--- config.mk ---
export PLATFORM = ihp-sg13g2
export DESIGN_NAME = field_mul_arbiter
export DESIGN_NICKNAME = d
export VERILOG_FILES = /design/src/rtl/field_mul_arbiter.sv
export SDC_FILE = /design/constraint.sdc
export NUM_CORES = 1
export LEC_CHECK = 0
export ABC_CLOCK_PERIOD_IN_PS = 1600
export BUFFER_PORTS_ARGS = -buffer_cell sg13g2_buf_4
export CELL_PAD_IN_SITES_DETAIL_PLACEMENT = 0
export CELL_PAD_IN_SITES_GLOBAL_PLACEMENT = 2
export CORE_UTILIZATION = 30
export DETAILED_ROUTE_END_ITERATION = 10
export PLACE_DENSITY_LB_ADDON = 0.1
export SYNTH_ARGS = -nofsm -noshare
export SYNTH_HDL_FRONTEND = slang
export SYNTH_SLANG_ARGS = --single-unit
--- constraint.sdc ---
create_clock -name clk -period 1.6 [get_ports clk]
set_input_delay 0.08 -clock clk [delete_from_list [all_inputs] [get_ports clk]]
set_output_delay 0.08 -clock clk [all_outputs]
set_load 0.005 [all_outputs]
--- src/rtl/field_mul_arbiter.sv ---
// Round-robin arbiter sharing one field multiplier among NREQ requesters.
// Define FIELD_MUL_ARB_STATS_EN to add the stat_ops/stat_busy counters.
`ifndef F_NBITS
`define F_NBITS 16
`endif

module field_mul_arbiter #(
    parameter int NREQ  = 4,
    parameter int NBITS = `F_NBITS
) (
    input  logic                  clk,
    input  logic                  rstb,
    input  logic [NREQ-1:0]       req,
    input  logic [NREQ*NBITS-1:0] a_in,
    input  logic [NREQ*NBITS-1:0] b_in,
    output logic [NREQ-1:0]       ack,
    output logic [NREQ-1:0]       done,
    output logic [NBITS-1:0]      c_out,
    output logic                  busy,
    output logic                  mul_en,
    output logic [NBITS-1:0]      mul_a,
    output logic [NBITS-1:0]      mul_b,
    input  logic                  mul_ready_pulse,
    input  logic [NBITS-1:0]      mul_c
`ifdef FIELD_MUL_ARB_STATS_EN
    ,
    output logic [31:0]           stat_ops,
    output logic [31:0]           stat_busy
`endif
);

    localparam int LW = (NREQ > 1) ? $clog2(NREQ) : 1;

    typedef enum logic [1:0] {
        S_IDLE,
        S_ISSUE,
        S_WAIT,
        S_DONE
    } state_t;

    state_t           r_state;
    logic [LW-1:0]    r_last;
    logic [LW-1:0]    r_gid;
    logic [NREQ-1:0]  r_ack;
    logic [NREQ-1:0]  r_done;
    logic             r_en;
    logic [NBITS-1:0] r_c;
    logic [NBITS-1:0] r_a;
    logic [NBITS-1:0] r_b;

    logic             w_found;
    logic [LW-1:0]    w_win;
    logic [LW:0]      w_idx;
    logic [NBITS-1:0] w_a;
    logic [NBITS-1:0] w_b;

    // Search starts just past the last winner and wraps modulo NREQ.
    always_comb begin
        w_found = 1'b0;
        w_win   = '0;
        w_idx   = '0;
        for (int k = 1; k <= NREQ; k++) begin
            w_idx = {1'b0, r_last} + (LW+1)'(k);
            if (w_idx >= (LW+1)'(NREQ)) begin
                w_idx = w_idx - (LW+1)'(NREQ);
            end
            if (!w_found && req[w_idx[LW-1:0]]) begin
                w_found = 1'b1;
                w_win   = w_idx[LW-1:0];
            end
        end
    end

    assign w_a = a_in[w_win*NBITS +: NBITS];
    assign w_b = b_in[w_win*NBITS +: NBITS];

    always_ff @(posedge clk or negedge rstb) begin
        if (!rstb) begin
            r_state <= S_IDLE;
            r_last  <= LW'(NREQ-1);
            r_gid   <= '0;
            r_ack   <= '0;
            r_done  <= '0;
            r_en    <= 1'b0;
            r_c     <= '0;
            r_a     <= '0;
            r_b     <= '0;
        end else begin
            r_ack  <= '0;
            r_done <= '0;
            r_en   <= 1'b0;
            unique case (r_state)
                S_IDLE: begin
                    if (w_found) begin
                        r_a     <= w_a;
                        r_b     <= w_b;
                        r_gid   <= w_win;
                        r_last  <= w_win;
                        r_ack   <= NREQ'(1) << w_win;
                        r_en    <= 1'b1;
                        r_state <= S_ISSUE;
                    end
                end
                S_ISSUE: r_state <= S_WAIT;
                S_WAIT: begin
                    if (mul_ready_pulse) begin
                        r_c     <= mul_c;
                        r_done  <= NREQ'(1) << r_gid;
                        r_state <= S_DONE;
                    end
                end
                S_DONE:  r_state <= S_IDLE;
                default: r_state <= S_IDLE;
            endcase
        end
    end

    assign ack    = r_ack;
    assign done   = r_done;
    assign c_out  = r_c;
    assign mul_en = r_en;
    assign mul_a  = r_a;
    assign mul_b  = r_b;
    assign busy   = (r_state != S_IDLE);

`ifdef FIELD_MUL_ARB_STATS_EN
    logic [31:0] r_stat_ops;
    logic [31:0] r_stat_busy;

    always_ff @(posedge clk or negedge rstb) begin
        if (!rstb) begin
            r_stat_ops  <= '0;
            r_stat_busy <= '0;
        end else begin
            if (|r_done) begin
                r_stat_ops <= r_stat_ops + 32'd1;
            end
            if (r_state != S_IDLE) begin
                r_stat_busy <= r_stat_busy + 32'd1;
            end
        end
    end

    assign stat_ops  = r_stat_ops;
    assign stat_busy = r_stat_busy;
`endif

endmodule

--- ihp-sg13g2_excerpts/config.mk ---
# From ihp-sg13g2/config.mk (excerpt)
# A value set with ?= is a default, which the design's own settings replace.
export DONT_USE_CELLS += \
sg13g2_lgcp_1 \
sg13g2_sighold \
sg13g2_slgcp_1 \
sg13g2_dfrbp_2
export IO_PLACER_V ?= Metal2
export IO_PLACER_H ?= Metal3
export CORE_MARGIN ?= 17.5
export PLACE_DENSITY ?= 0.65
export MIN_ROUTING_LAYER    ?= Metal2
export MAX_ROUTING_LAYER    ?= Metal5
--- ihp-sg13g2_excerpts/tech.lef ---
# From ihp-sg13g2/lef/sg13g2_tech.lef (excerpt)
LAYER Metal1
  TYPE ROUTING ;
  DIRECTION HORIZONTAL ;
  PITCH 0.42 ;
  WIDTH 0.16 ;
END Metal1
LAYER Metal2
  TYPE ROUTING ;
  DIRECTION VERTICAL ;
  PITCH 0.48 ;
  WIDTH 0.20 ;
END Metal2
LAYER Metal3
  TYPE ROUTING ;
  DIRECTION HORIZONTAL ;
  PITCH 0.42 ;
  WIDTH 0.20 ;
END Metal3
LAYER Metal4
  TYPE ROUTING ;
  DIRECTION VERTICAL ;
  PITCH 0.48 ;
  WIDTH 0.20 ;
END Metal4
LAYER Metal5
  TYPE ROUTING ;
  DIRECTION HORIZONTAL ;
  PITCH 0.42 ;
  WIDTH 0.20 ;
END Metal5
# From ihp-sg13g2/lef/sg13g2_stdcell.lef (excerpt)
SITE CoreSite
  CLASS CORE ;
  SIZE 0.48 BY 3.78 ;
END CoreSite
--- ihp-sg13g2_excerpts/setRC.tcl ---
# From ihp-sg13g2/setRC.tcl (excerpt)
# Resistance in kohm and capacitance in pF, per um of wire. Final timing uses extracted values instead.
set_layer_rc -layer Metal2 -resistance 2.53519E-03 -capacitance 1.69121E-04
set_layer_rc -layer Metal3 -resistance 1.54329E-03 -capacitance 1.82832E-04
set_layer_rc -layer Metal4 -resistance 6.31424E-04 -capacitance 1.66454E-04
set_layer_rc -layer Metal5 -resistance 6.84051E-04 -capacitance 8.57431E-05
set_wire_rc -signal -resistance 2.07259E-03 -capacitance 1.73072E-04
set_wire_rc -clock -resistance 2.48603E-03 -capacitance 1.44812E-04
--- ihp-sg13g2_excerpts/cells.lib ---
/* An excerpt, not the whole library; the values are those that the flow read. Cells: for some kinds
   of gate, the type with the most total area after synthesis (run 1). It also covers part of the
   worst setup path after synthesis (run 1). Some of that path's arcs have their delay table, with
   only the index points near the path's slews and loads. Of an arc's conditions, only those that
   set its delay on the path are kept. Further tables are examples, with their first few index
   points only. Everything else is left out. */
/* ihp-sg13g2/lib/sg13g2_stdcell_typ_1p20V_25C.lib */
library (sg13g2_stdcell_typ_1p20V_25C) {
  delay_model : table_lookup;
  capacitive_load_unit (1,pf);
  leakage_power_unit : "1pW";
  time_unit : "1ns";
  voltage_unit : "1V";
  input_threshold_pct_fall : 50;
  input_threshold_pct_rise : 50;
  nom_temperature : 25;
  nom_voltage : 1.2;
  output_threshold_pct_fall : 50;
  output_threshold_pct_rise : 50;
  slew_lower_threshold_pct_fall : 20;
  slew_lower_threshold_pct_rise : 20;
  slew_upper_threshold_pct_fall : 80;
  slew_upper_threshold_pct_rise : 80;
  operating_conditions (sg13g2_stdcell_typ_1p20V_25C) {
    process : 1;
    temperature : 25;
    voltage : 1.2;
  }
  power_lut_template (POWER_7x7ds1) {
    variable_1 : input_transition_time;
    variable_2 : total_output_net_capacitance;
  }
  lu_table_template (TIMING_DELAY_7x7ds1) {
    variable_1 : input_net_transition;
    variable_2 : total_output_net_capacitance;
  }
  power_lut_template (passive_POWER_7x1ds1) {
    variable_1 : input_transition_time;
  }
  cell (sg13g2_a221oi_1) {
    area : 14.5152;
    pin (Y) {
      direction : "output";
      function : "!((A1*A2)+(B1*B2)+C1)";
      timing () {
        related_pin : "C1";
        timing_sense : negative_unate;
        timing_type : combinational;
        when : "(!A1 * !A2 * B1 * !B2)";
        cell_rise (TIMING_DELAY_7x7ds1) {
          index_1 ("0.0186, 0.0966");
          index_2 ("0.001, 0.0234");
          values ( \
            "0.0608354, 0.227885", \
            "0.0892334, 0.26018" \
          );
        }
      }
    }
    pin (A1) {
      direction : "input";
      capacitance : 0.00296655;
    }
    pin (A2) {
      direction : "input";
      capacitance : 0.00300247;
    }
    pin (B1) {
      direction : "input";
      capacitance : 0.00292453;
    }
    pin (B2) {
      direction : "input";
      capacitance : 0.00302059;
    }
    pin (C1) {
      direction : "input";
      capacitance : 0.0028559;
    }
  }
  cell (sg13g2_buf_16) {
    area : 45.36;
    pin (X) {
      direction : "output";
      function : "A";
      timing () {
        related_pin : "A";
        timing_sense : positive_unate;
        timing_type : combinational;
        cell_fall (TIMING_DELAY_7x7ds1) {
          index_1 ("0.0186, 0.0966");
          index_2 ("0.001, 0.3744, 0.624");
          values ( \
            "0.0631229, 0.12956, 0.165312", \
            "0.100157, 0.167888, 0.203552" \
          );
        }
      }
    }
    pin (A) {
      direction : "input";
      capacitance : 0.0170499;
    }
  }
  cell (sg13g2_dfrbpq_1) {
    area : 48.9888;
    cell_leakage_power : 510.516;
    pin (Q) {
      direction : "output";
      function : "IQ";
      timing () {
        related_pin : "CLK";
        timing_sense : non_unate;
        timing_type : rising_edge;
        cell_fall (TIMING_DELAY_7x7ds1) {
          index_1 ("0.0186, 0.0966, 0.174");
          index_2 ("0.001, 0.0234, 0.039");
          values ( \
            "0.154285, 0.209118, 0.243731", \
            "0.191894, 0.246853, 0.281603", \
            "0.217177, 0.272107, 0.306819" \
          );
        }
      }
    }
    pin (CLK) {
      direction : "input";
      capacitance : 0.00276968;
      internal_power () {
        rise_power (passive_POWER_7x1ds1) {
          index_1 ("0.0186, 0.0966, 0.174");
          values ( \
            "0.0110468, 0.0106605, 0.0106869" \
          );
        }
      }
    }
    pin (D) {
      direction : "input";
      capacitance : 0.00141962;
    }
    pin (RESET_B) {
      direction : "input";
      capacitance : 0.00508666;
    }
    ff (IQ,IQN) {
      clear : "RESET_B'";
      clocked_on : "CLK";
      next_state : "D";
    }
  }
  cell (sg13g2_mux2_1) {
    area : 18.144;
    cell_leakage_power : 246.339;
    pin (X) {
      direction : "output";
      function : "(!S*A0)+(S*A1)";
      internal_power () {
        related_pin : "S";
        rise_power (POWER_7x7ds1) {
          index_1 ("0.0186, 0.0966");
          index_2 ("0.001, 0.0234");
          values ( \
            "0.00907677, 0.00945737", \
            "0.00898543, 0.00934673" \
          );
        }
      }
    }
    pin (A0) {
      direction : "input";
      capacitance : 0.00278055;
    }
    pin (A1) {
      direction : "input";
      capacitance : 0.00288461;
    }
    pin (S) {
      direction : "input";
      capacitance : 0.00505031;
    }
  }
  cell (sg13g2_o21ai_1) {
    area : 9.072;
    cell_leakage_power : 126.64;
    pin (Y) {
      direction : "output";
      function : "!((A1+A2)*B1)";
    }
    pin (A1) {
      direction : "input";
      capacitance : 0.00337155;
    }
    pin (A2) {
      direction : "input";
      capacitance : 0.0033406;
    }
    pin (B1) {
      direction : "input";
      capacitance : 0.00320963;
    }
  }
  cell (sg13g2_or2_1) {
    area : 9.072;
    pin (X) {
      direction : "output";
      function : "(A+B)";
      timing () {
        related_pin : "A";
        timing_sense : positive_unate;
        timing_type : combinational;
        cell_fall (TIMING_DELAY_7x7ds1) {
          index_1 ("0.0186, 0.0966");
          index_2 ("0.001, 0.0234, 0.039");
          values ( \
            "0.0927283, 0.157376, 0.193404", \
            "0.122088, 0.187558, 0.223618" \
          );
        }
      }
    }
    pin (A) {
      direction : "input";
      capacitance : 0.00246875;
    }
    pin (B) {
      direction : "input";
      capacitance : 0.00229712;
    }
  }
}
### After elaboration in Yosys (flattened, before gate mapping)

Cells that the tools add are included.

| operators by class | value |
|---|---|
| add/subtract/negate cells | 8 |
| magnitude comparators | 8 |
| equal/unequal tests | 5 |
| shift operators | 4 |
| muxes and demuxes | 29 |
| reduce and logical (&&, ||, !) cells | 11 |

Operator list:

| cell | number |
|---|---|
| $shiftx A64 B7 Y16 | 2 |
| $mux W2 | 10 |
| $mux W4 | 4 |
| $ge A3 B3 Y1 const B | 4 |
| $lt A2 B3 Y1 const B | 4 |
| $mux W1 | 10 |
| $bmux W1 S2 | 4 |
| $pmux W2 S4 | 1 |
| $shl A1 B2 Y4 const A | 2 |
| $sub A2 B1 Y2 const B | 4 |
| $add A2 B2 Y3 const B | 2 |
| $reduce_and A2 Y1 | 3 |
| $eq A2 B2 Y1 const B | 2 |
| $ne A2 B2 Y1 const B | 2 |
| $add A2 B1 Y3 const B | 1 |
| $add A2 B3 Y3 const B | 1 |
| $logic_and A1 B1 Y1 | 3 |
| $logic_not A1 Y1 | 3 |
| $eq A2 B1 Y1 const B | 1 |
| $logic_not A2 Y1 | 1 |
| $reduce_bool A2 Y1 | 1 |

| storage, ports and cells | value |
|---|---|
| register bits after elaboration | 63 |
| input bits | 151 |
| output and inout bits | 58 |
| word-level logic and storage cells | 74 |

### Logic depth before layout (Yosys ltp)

Gate-level depths: netlist (run 1).

| logic depth | value |
|---|---|
| depth after elaboration | 18 |
| mapped depth | 9 |
| depth with buffers taken out | 6 |

### Worst setup path after synthesis (run 1)

OpenSTA, ideal clock, no wires.

| timing | value |
|---|---|
| path type | flip-flop to flip-flop |
| start point | register r_state[0] |
| end point | register r_a[10] (netlist: mul_a[10]) |
| setup time | 0.119 ns |
| arrival time | 0.973 ns |
| required time | 1.481 ns |
| setup slack | 0.508 ns |
| cell stages (with the launch flop) | 10 |
| buffers on the path | 4 |
| clock period less this slack | 1.092 ns |
| path through | dfrbpq_1 or2_1 buf_4 or2_1 buf_4 buf_16 buf_16 a221oi_1 a21oi_1 a21o_1 |

| on the way | value |
|---|---|
| word-level cells in the longest chain between the ends | 2 |

RTL lines:

| element | line | text |
|---|---|---|
| start: declaration | 41 | `state_t r_state;` |
| start signal: assignment | 79 | `r_state <= S_IDLE;` |
| start signal: assignment | 101 | `r_state <= S_ISSUE;` |
| start signal: assignment | 104 | `S_ISSUE: r_state <= S_WAIT;` |
| $logic_not A2 Y1 | 92 | `unique case (r_state)` |
| $reduce_and A2 Y1 (no line) | n/a |  |
| end signal: assignment | 95 | `r_a <= w_a;` |
| end: declaration | 48 | `logic [NBITS-1:0] r_a;` |

No other way between the ends.
A chain may end at the register's enable or synchronous reset.

### Worst setup path after layout (run 1)

| timing | value |
|---|---|
| start point | register r_last[0] |
| end point | register r_b[5] (netlist: mul_b[5]) |

| on the way | value |
|---|---|
| word-level cells in the longest chain between the ends | 16 |
| elaborated cells between the ends (all ways) | 40 |
| those cells by class | 8 x add/sub; 4 x order compare; 1 x shift; 20 x mux; 7 x reduce/logical |

RTL lines:

| element | line | text |
|---|---|---|
| start: declaration | 42 | `logic [LW-1:0] r_last;` |
| start signal: assignment | 80 | `r_last <= LW'(NREQ-1);` |
| start signal: assignment | 98 | `r_last <= w_win;` |
| $add A2 B1 Y3 | 63 | `w_idx = {1'b0, r_last} + (LW+1)'(k);` |
| $ge A3 B3 Y1 / $sub A2 B1 Y2 (equally long branches) | 64, 65 |  |
| $mux W2 | 64 | `if (w_idx >= (LW+1)'(NREQ)) begin` |
| $bmux W1 S2 | 67 | `if (!w_found && req[w_idx[LW-1:0]]) begin` |
| $mux W1 (implied by the code) | 67 |  |
| $mux W1 | 67 |  |
| $logic_not A1 Y1 | 67 |  |
| $logic_and A1 B1 Y1 | 67 |  |
| $mux W1 | 67 |  |
| $logic_not A1 Y1 | 67 |  |
| $logic_and A1 B1 Y1 | 67 |  |
| $mux W1 | 67 |  |
| $logic_not A1 Y1 | 67 |  |
| $logic_and A1 B1 Y1 | 67 |  |
| $mux W2 / $mux W1 (equally long branches) | 67 |  |
| $shiftx A64 B7 Y16 / $reduce_and A2 Y1 (equally long branches) | n/a |  |
| end signal: assignment | 96 | `r_b <= w_b;` |
| end: declaration | 49 | `logic [NBITS-1:0] r_b;` |

Several ways; a longest one is shown, not always the timed one. The select of a mux whose other input is x is not followed.

### Use of the excerpt's cells after synthesis (run 1)

Cells by type:

| library cell | number | area of all instances (µm²) |
|---|---|---|
| dfrbpq_1 | 63 | 3,086.3 |
| mux2_1 | 48 | 870.9 |
| o21ai_1 | 72 | 653.2 |
| a221oi_1 | 17 | 246.8 |
| buf_16 | 4 | 181.4 |
| or2_1 | 5 | 45.4 |
| types not in the excerpt (22) | 296 | 2,654.5 |
| all cells | 505 | 7,738.4 |

### Worst setup path after synthesis (run 1), arc by arc

OpenSTA, ideal clock, no wires.

| start of the path | value |
|---|---|
| path type | flip-flop to flip-flop |
| clock arrival at the launching flip-flop | 0.0000 ns |

Arc by arc:

| library cell | timing arc | edge in and out | input slew (ns) | load (pF) | arc delay (ns) | arrival at the output (ns) |
|---|---|---|---|---|---|---|
| dfrbpq_1 | CLK->Q | rise->fall | 0.0000 | 0.0104 | 0.1682 | 0.1682 |
| or2_1 | A->X | fall->fall | 0.0413 | 0.0036 | 0.1086 | 0.2768 |
| buf_4 | A->X | fall->fall | 0.0299 | 0.0166 | 0.0788 | 0.3556 |
| or2_1 | A->X | fall->fall | 0.0282 | 0.0036 | 0.1037 | 0.4593 |
| buf_4 | A->X | fall->fall | 0.0296 | 0.0388 | 0.0940 | 0.5533 |
| buf_16 | A->X | fall->fall | 0.0442 | 0.0531 | 0.0846 | 0.6378 |
| buf_16 | A->X | fall->fall | 0.0266 | 0.0280 | 0.0718 | 0.7096 |
| a221oi_1 | C1->Y | fall->rise | 0.0215 | 0.0031 | 0.0775 | 0.7872 |
| a21oi_1 | A2->Y | rise->fall | 0.1100 | 0.0026 | 0.0832 | 0.8703 |
| a21o_1 | B1->X | fall->fall | 0.0460 | 0.0014 | 0.1028 | 0.9731 |

| at the end point | value |
|---|---|
| arrival time | 0.9731 ns |
| required time | 1.4810 ns |
| setup slack | 0.5080 ns |

==> run_results.csv, run 1 <==
group,metric,value,unit
synth,postSynthCellCount,505,
clock_network,clock_latency,0.29,ns
clock_network,cts_buffer_depth,2,
setup_path,critPathCaptureType,"flop",
grt,track_usage,7.903,%
synth,avgSynthCellArea,15.32,µm²
place,placed_cell_area,10530,µm²
synth,synthMuxAreaShare,11.25,%
drt,avgViaCountPerCell,5.398,
place,portBuffers,208,
place,place_congestion,0.5680,
clock_network,cts_resized,0,
timing,finalSetupViolCount,0,
drt,wl_metal2,11670,µm
synth,postSynthRegisterBits,63,
synth,seq_area_frac_synth,39.88,%
setup_path,worstSetupStartpointType,"flop",
layout,antenna_cells,0,
synth,synth_area,7738,µm²
synth,syn_nets,656,
synth,post_synth_and_or_nand_nor_area_fraction,17.89,%
timing,final.setup.tns,0,ns
layout,layout-drive-gt1-share,31.68,%
drt,antenna_left,0,
drt,initialDrtViolationCount,160,
timing,max_freq,718.5,MHz
min_path,hold_class,"input pin to flop",
timing,finalCriticalPeriod,1.392,ns
drt,dr_wl_metal3,10560,µm
timing,rsz0062_at_grt,"false",
drt,route.detailed.drc,0,
clock_network,clkTransAtPathRegs,0.03,ns
die,row_count,42,
die,core_area,25450,µm²
synth,synth_xor_area_share,0.1876,%
layout,area_growth,49.38,%
pwr,peakVddDrop,13.57,mV
synth,synth-compound-area-share,17.14,%
setup_path,worstSetupPathType,"flop to flop",
timing,drv_fanout,1,
clock_network,cts-root-buf,"buf_8",
place,hpwl,18300,µm
clock_network,cts.sinks,63,
drt,wire_per_inst,29.18,µm
grt,grt_max_degree,17,
die,start_util,30.40,%
outcome,status,"complete, but fails checks",
drt,finalWirelength,22380,µm
clock_network,tritoncts.num_buffers,17,
drt,vias,4140,
grt,grt-ovfl-total,0,
timing,worst_slew_pin_slew,0.3582,ns
setup_path,cp_max_fo,8,
layout,fin_nets,919,
clock_network,cts_tree,"done",
die,die_x,195.6,µm
grt,grt_pass1_wl,33630,µm
die,dieArea,38260,µm²
outcome,violations,"max-fanout violations",
synth,yosysWarningCount,1,
clock_network,htreeDepth,4,
drt,firstDrtPassIters,4,
pwr,power_density,761.5,nW/µm²
job,cap_viol_max_count,0,
layout,final_area,11560,µm²
timing,skew,0.004268,ns
grt,antenna_found_initial,0,
drt,wl_metal4,156,µm
die,taps,0,
pwr,leakage,0.9631,µW
synth,synth_cell_types,28,
layout,final_cell_mix,"buf_4, o21ai_1, dfrbpq_1",
synth,synth_comb_area_leader,"simple AND/OR/NAND/NOR gates",
setup_path,worstPathArrival,1.57,ns
die,io_pins,209,
die,die_y,195.6,µm
timing,hold_viol_final,0,
layout,final_common_cell,"buf_4",
setup_path,worst-endpoint-required,1.78,ns
timing,fin_crit_sh,86.99,%
timing,relSlewSlack,85.71,%
grt,grt_pass1_vias,4618,
timing,slew_violations,0,
==> cells by family after synthesis <==
logic type,count (synthesis)
compound gates,128
buf+inv,103
simple gates,162
mux,48
flops,63
xor+xnor,1
==> power by group <==
part	internal (µW)	switching [µW]	total [µW]
clock network	1490	588	2080
logic	1790	1580	3370
registers	3090	260	3350
total	6370	2430	8800
==> layout make-up <==
type,count,area [µm²]
clock buffers,17,749.3
multi-input cells,339,3596
clock inverters,1,5.443
repair buffers,288,3787
fillers,1569,13890
flip-flops and latches,63,3086
inverters,59,335.7
==> sequential cells by signal, summed over array words and instances (netlist names) <==
name	cells
done	4
r_state	2
r_last	2
mul_a	16
mul_b	16
ack	4
r_gid	2
c_out	16
mul_en	1
==> Yosys cell counts <==
| library cell | number | share of area [%] |
|---|---|---|
| nor2_2 | 1 | 0.14 |
| buf_16 | 4 | 2.3 |
| dfrbpq_1 | 63 | 40 |
| a21o_1 | 17 | 2.8 |
| mux2_1 | 48 | 11 |
| a21oi_1 | 20 | 2.3 |
| nand3b_1 | 1 | 0.16 |
| buf_1 | 5 | 0.47 |
| inv_2 | 1 | 0.094 |
| o21ai_1 | 72 | 8.4 |
| nand3_1 | 19 | 2.2 |
| nor2b_1 | 16 | 1.9 |
| xor2_1 | 1 | 0.19 |
| nor2_1 | 36 | 3.4 |
| inv_8 | 1 | 0.23 |
| or3_1 | 1 | 0.16 |
| nor3_1 | 23 | 2.7 |
| or2_1 | 5 | 0.59 |
| nand2_1 | 23 | 2.2 |
| buf_2 | 16 | 1.9 |
| nand2b_1 | 19 | 2.2 |
| buf_8 | 9 | 2.7 |
| a21oi_2 | 2 | 0.38 |
| inv_1 | 57 | 4.0 |
| and2_1 | 17 | 2.0 |
| nor4_2 | 1 | 0.28 |
| buf_4 | 10 | 1.9 |
| a221oi_1 | 17 | 3.2 |
==> critical path: stages (launching register included) <==
cell and delay, ns:
dfrbpq_1 0.24, nand2_1 0.08, o21ai_1 0.06, a221oi_1 0.18, buf_2 0.21, buf_1 0.20, mux2_1 0.21, a21o_1 0.11
==> layer usage <==
metal	GRT usage, %	part of all wire [%]
Metal2	19.02	52
Metal3	13.20	47
Metal4	0	0.70
Metal5	0	0
==> metrics by stage <==
stage | instances | total power, µW | util (%) | setup slack [ns] | hold slack (ns)
2_1_floorplan | 505 | 5534 | - | 0.5080 | 0.1770
3_3_place_gp | 732 | 6721 | 41.36 | 0.2589 | 0.2704
3_5_place_dp | 732 | 6761 | 41.36 | 0.2088 | 0.2749
4_1_cts | 767 | 8914 | 45.42 | 0.1955 | 0.01665
5_1_grt | 767 | 9347 | 45.42 | 0.07446 | 0.02277
6_report | 767 | 8803 | 45.42 | 0.2082 | 0.04064
==> timing repair <==
item / CTS / global route
hold endpoints to repair: 17 / 0
hold buffers: 17 / 0
setup buffers: 0 / 0
==> path summary, 6_finish.rpt <==
kind | start | to | slack (ns) | cells after the start
worst max-delay path | r_last[0]$_DFFE_PN1P_ | mul_b[5]$_DFFE_PN0P_ | 0.21 | 7
worst min-delay path | a_in[25] | mul_a[9]$_DFFE_PN0P_ | 0.04 | 4
worst max register to register | r_last[0]$_DFFE_PN1P_ | mul_b[5]$_DFFE_PN0P_ | 0.21 | 7
worst min register to register | r_state[1]$_DFFE_PN0P_ | r_state[1]$_DFFE_PN0P_ | 0.28 | 1
max in group asynchronous | rstb | c_out[6]$_DFFE_PN0P_ | 0.72 | 4
min in group asynchronous | rstb | mul_a[14]$_DFFE_PN0P_ | 0.35 | 2
Note: power is estimated with default switching activity, not from simulation.
==> inputs of run 2 (changes only) <==
- RECOVER_POWER: unset -> 25
==> run 2 against run 1 <==
Effect of this change: the flow still finishes with violations (max-fanout violations); critical path depth unchanged; via count up 0.48%; non-clock buffer count unchanged; clock skew shrank 0.0011 ns; fmax shrank 0.34%; total power decreased by 0.37%; die area is the same; sequential share of layout area about the same; clock power about the same; hold slack got worse by 0.00059 ns; routed wire length is 0.25% higher; cell count stayed put; largest cell class unchanged; largest power group unchanged; highest routed layer unchanged.
==> run_results.csv, run 2 (synthesis results as in run 1) <==
group,metric,value,unit
layout,area_growth,49.14,%
place,place_congestion,0.5680,
timing,final.setup.tns,0,ns
drt,initialDrtViolationCount,172,
job,cap_viol_max_count,0,
layout,instances_no_fill,767,
grt,track_usage,7.903,%
pwr,leakage,0.9611,µW
drt,finalWirelength,22440,µm
die,die_y,195.6,µm
drt,wl_metal2,11700,µm
min_path,worstHoldPathCells,4,
setup_path,worst-endpoint-required,1.78,ns
die,io_pins,209,
die,core_area,25450,µm²
timing,finalSetupViolCount,0,
setup_path,worstSetupPathType,"flop to flop",
grt,grt_pass1_vias,4618,
pwr,p_sw_share,27.62,%
outcome,status,"complete, but fails checks",
timing,max_freq,716.1,MHz
min_path,hold_class,"input pin to flop",
timing,worst_slew_pin_slew,0.3500,ns
drt,route.detailed.drc,0,
pwr,p_int,6347,µW
pwr,power_density,759.9,nW/µm²
layout,final_common_cell,"buf_4",
timing,finalCriticalPeriod,1.397,ns
setup_path,critPathCaptureType,"flop",
setup_path,r2r_cells,7,
grt,grt-ovfl-total,0,
drt,dr_wl_metal3,10610,µm
setup_path,worstSetupStartpointType,"flop",
die,row_count,42,
timing,relSlewSlack,86.04,%
layout,final_cell_mix,"buf_4, o21ai_1, dfrbpq_1",
clock_network,cts_buffer_depth,2,
pwr,p_sw,2422,µW
place,portBuffers,208,
drt,firstDrtPassIters,4,
clock_network,cts_tree,"done",
timing,slew_violations,0,
die,taps,0,
place,hpwl,18300,µm
clock_network,cts-root-buf,"buf_8",
clock_network,cts_resized,0,
clock_network,post-cts-setup-buffers,0,
pwr,seqPwrFrac,38.0,%
layout,fin_nets,919,
drt,wire_per_inst,29.25,µm
clock_network,clkTransAtPathRegs,0.03,ns
clock_network,tritoncts.num_buffers,17,
outcome,violations,"max-fanout violations",
pwr,peakVddDrop,13.58,mV
clock_network,htreeDepth,4,
grt,grt_max_degree,17,
setup_path,worstPathArrival,1.57,ns
timing,fin_crit_sh,87.28,%
timing,hold_viol_final,0,
layout,layout-drive-gt1-share,29.07,%
drt,vias,4160,
clock_network,cts.sinks,63,
drt,avgViaCountPerCell,5.424,
grt,antenna_found_initial,0,
pwr,p_comb_share,38.2,%
place,place_inst,732,
die,die_x,195.6,µm
timing,rsz0062_at_grt,"false",
setup_path,cp_max_fo,8,
drt,antenna_left,0,
timing,drv_fanout,1,
die,dieArea,38260,µm²
die,start_util,30.40,%
clock_network,clock_latency,0.29,ns
grt,grt_pass1_wl,33630,µm
timing,skew,0.003162,ns
layout,num-fill-cells,1569,
drt,wl_metal4,128,µm
layout,antenna_cells,0,
pwr,pwr-share-clk,23.8,%
[run 2: area by class of cell]
class	count	area, µm²	area share (%)
clock inverters	1	5.443	0.04716
clock buffers	17	749.3	6.493
inverters	59	335.7	2.908
repair buffers	288	3769	32.65
flip-flops and latches	63	3086	26.74
multi-input cells	339	3596	31.16
[run 2: timing repair]
action / 4_1_cts / 5_1_grt
setup endpoints to repair: 0 / 0
hold buffers: 17 / 0
hold endpoints to repair: 17 / 0
[run 2: critical path, stage by stage (launching register included)]
cell,delay (ns)
dfrbpq_1,0.24
nand2_1,0.08
o21ai_1,0.06
a221oi_1,0.18
buf_2,0.21
buf_1,0.20
mux2_1,0.21
a21o_1,0.11
[run 2: power by group through the flow]
stage          Clock, µW  Combinational [µW]  Sequential [µW]
2_1_floorplan          0                2240             3290
3_3_place_gp           0                3360             3360
3_5_place_dp           0                3390             3370
4_1_cts             2120                3430             3360
5_1_grt             2190                3720             3400
6_report            2090                3350             3330
[run 2: worst paths after layout]
kind                                        startpoint                endpoint  slack (ns)
min in group asynchronous                         rstb   mul_a[14]$_DFFE_PN0P_        0.39
worst max-delay path             r_last[0]$_DFFE_PN1P_    mul_b[5]$_DFFE_PN0P_        0.20
worst max register to register   r_last[0]$_DFFE_PN1P_    mul_b[5]$_DFFE_PN0P_        0.20
worst min register to register  r_state[1]$_DFFE_PN0P_  r_state[1]$_DFFE_PN0P_        0.28
max in group asynchronous                         rstb    mul_b[6]$_DFFE_PN0P_        0.61
worst min-delay path                          a_in[25]    mul_a[9]$_DFFE_PN0P_        0.04
[run 2: metrics by stage]
stage               total power (µW)  worst slack [ns]  hold slack [ns]  utilization [%]  area (µm²)
finish                          8770            0.2035          0.04005            45.35       11540
global route                    9309           0.07446          0.02277            45.35       11540
detailed placement              6761            0.2088           0.2749            41.36       10530
floorplan                       5534            0.5080           0.1770                -        7738
CTS                             8914            0.1955          0.01665            45.42       11560
global placement                6721            0.2589           0.2704            41.36       10530
[run 2: metal layers]
metal   vias up  global-route usage (%)  part of all wire, %
Metal5        -                       0                    0
Metal4        0                       0                 0.57
Metal1     2266                       -                    -
Metal3       32                   13.20                   47
Metal2     1862                   19.02                   52
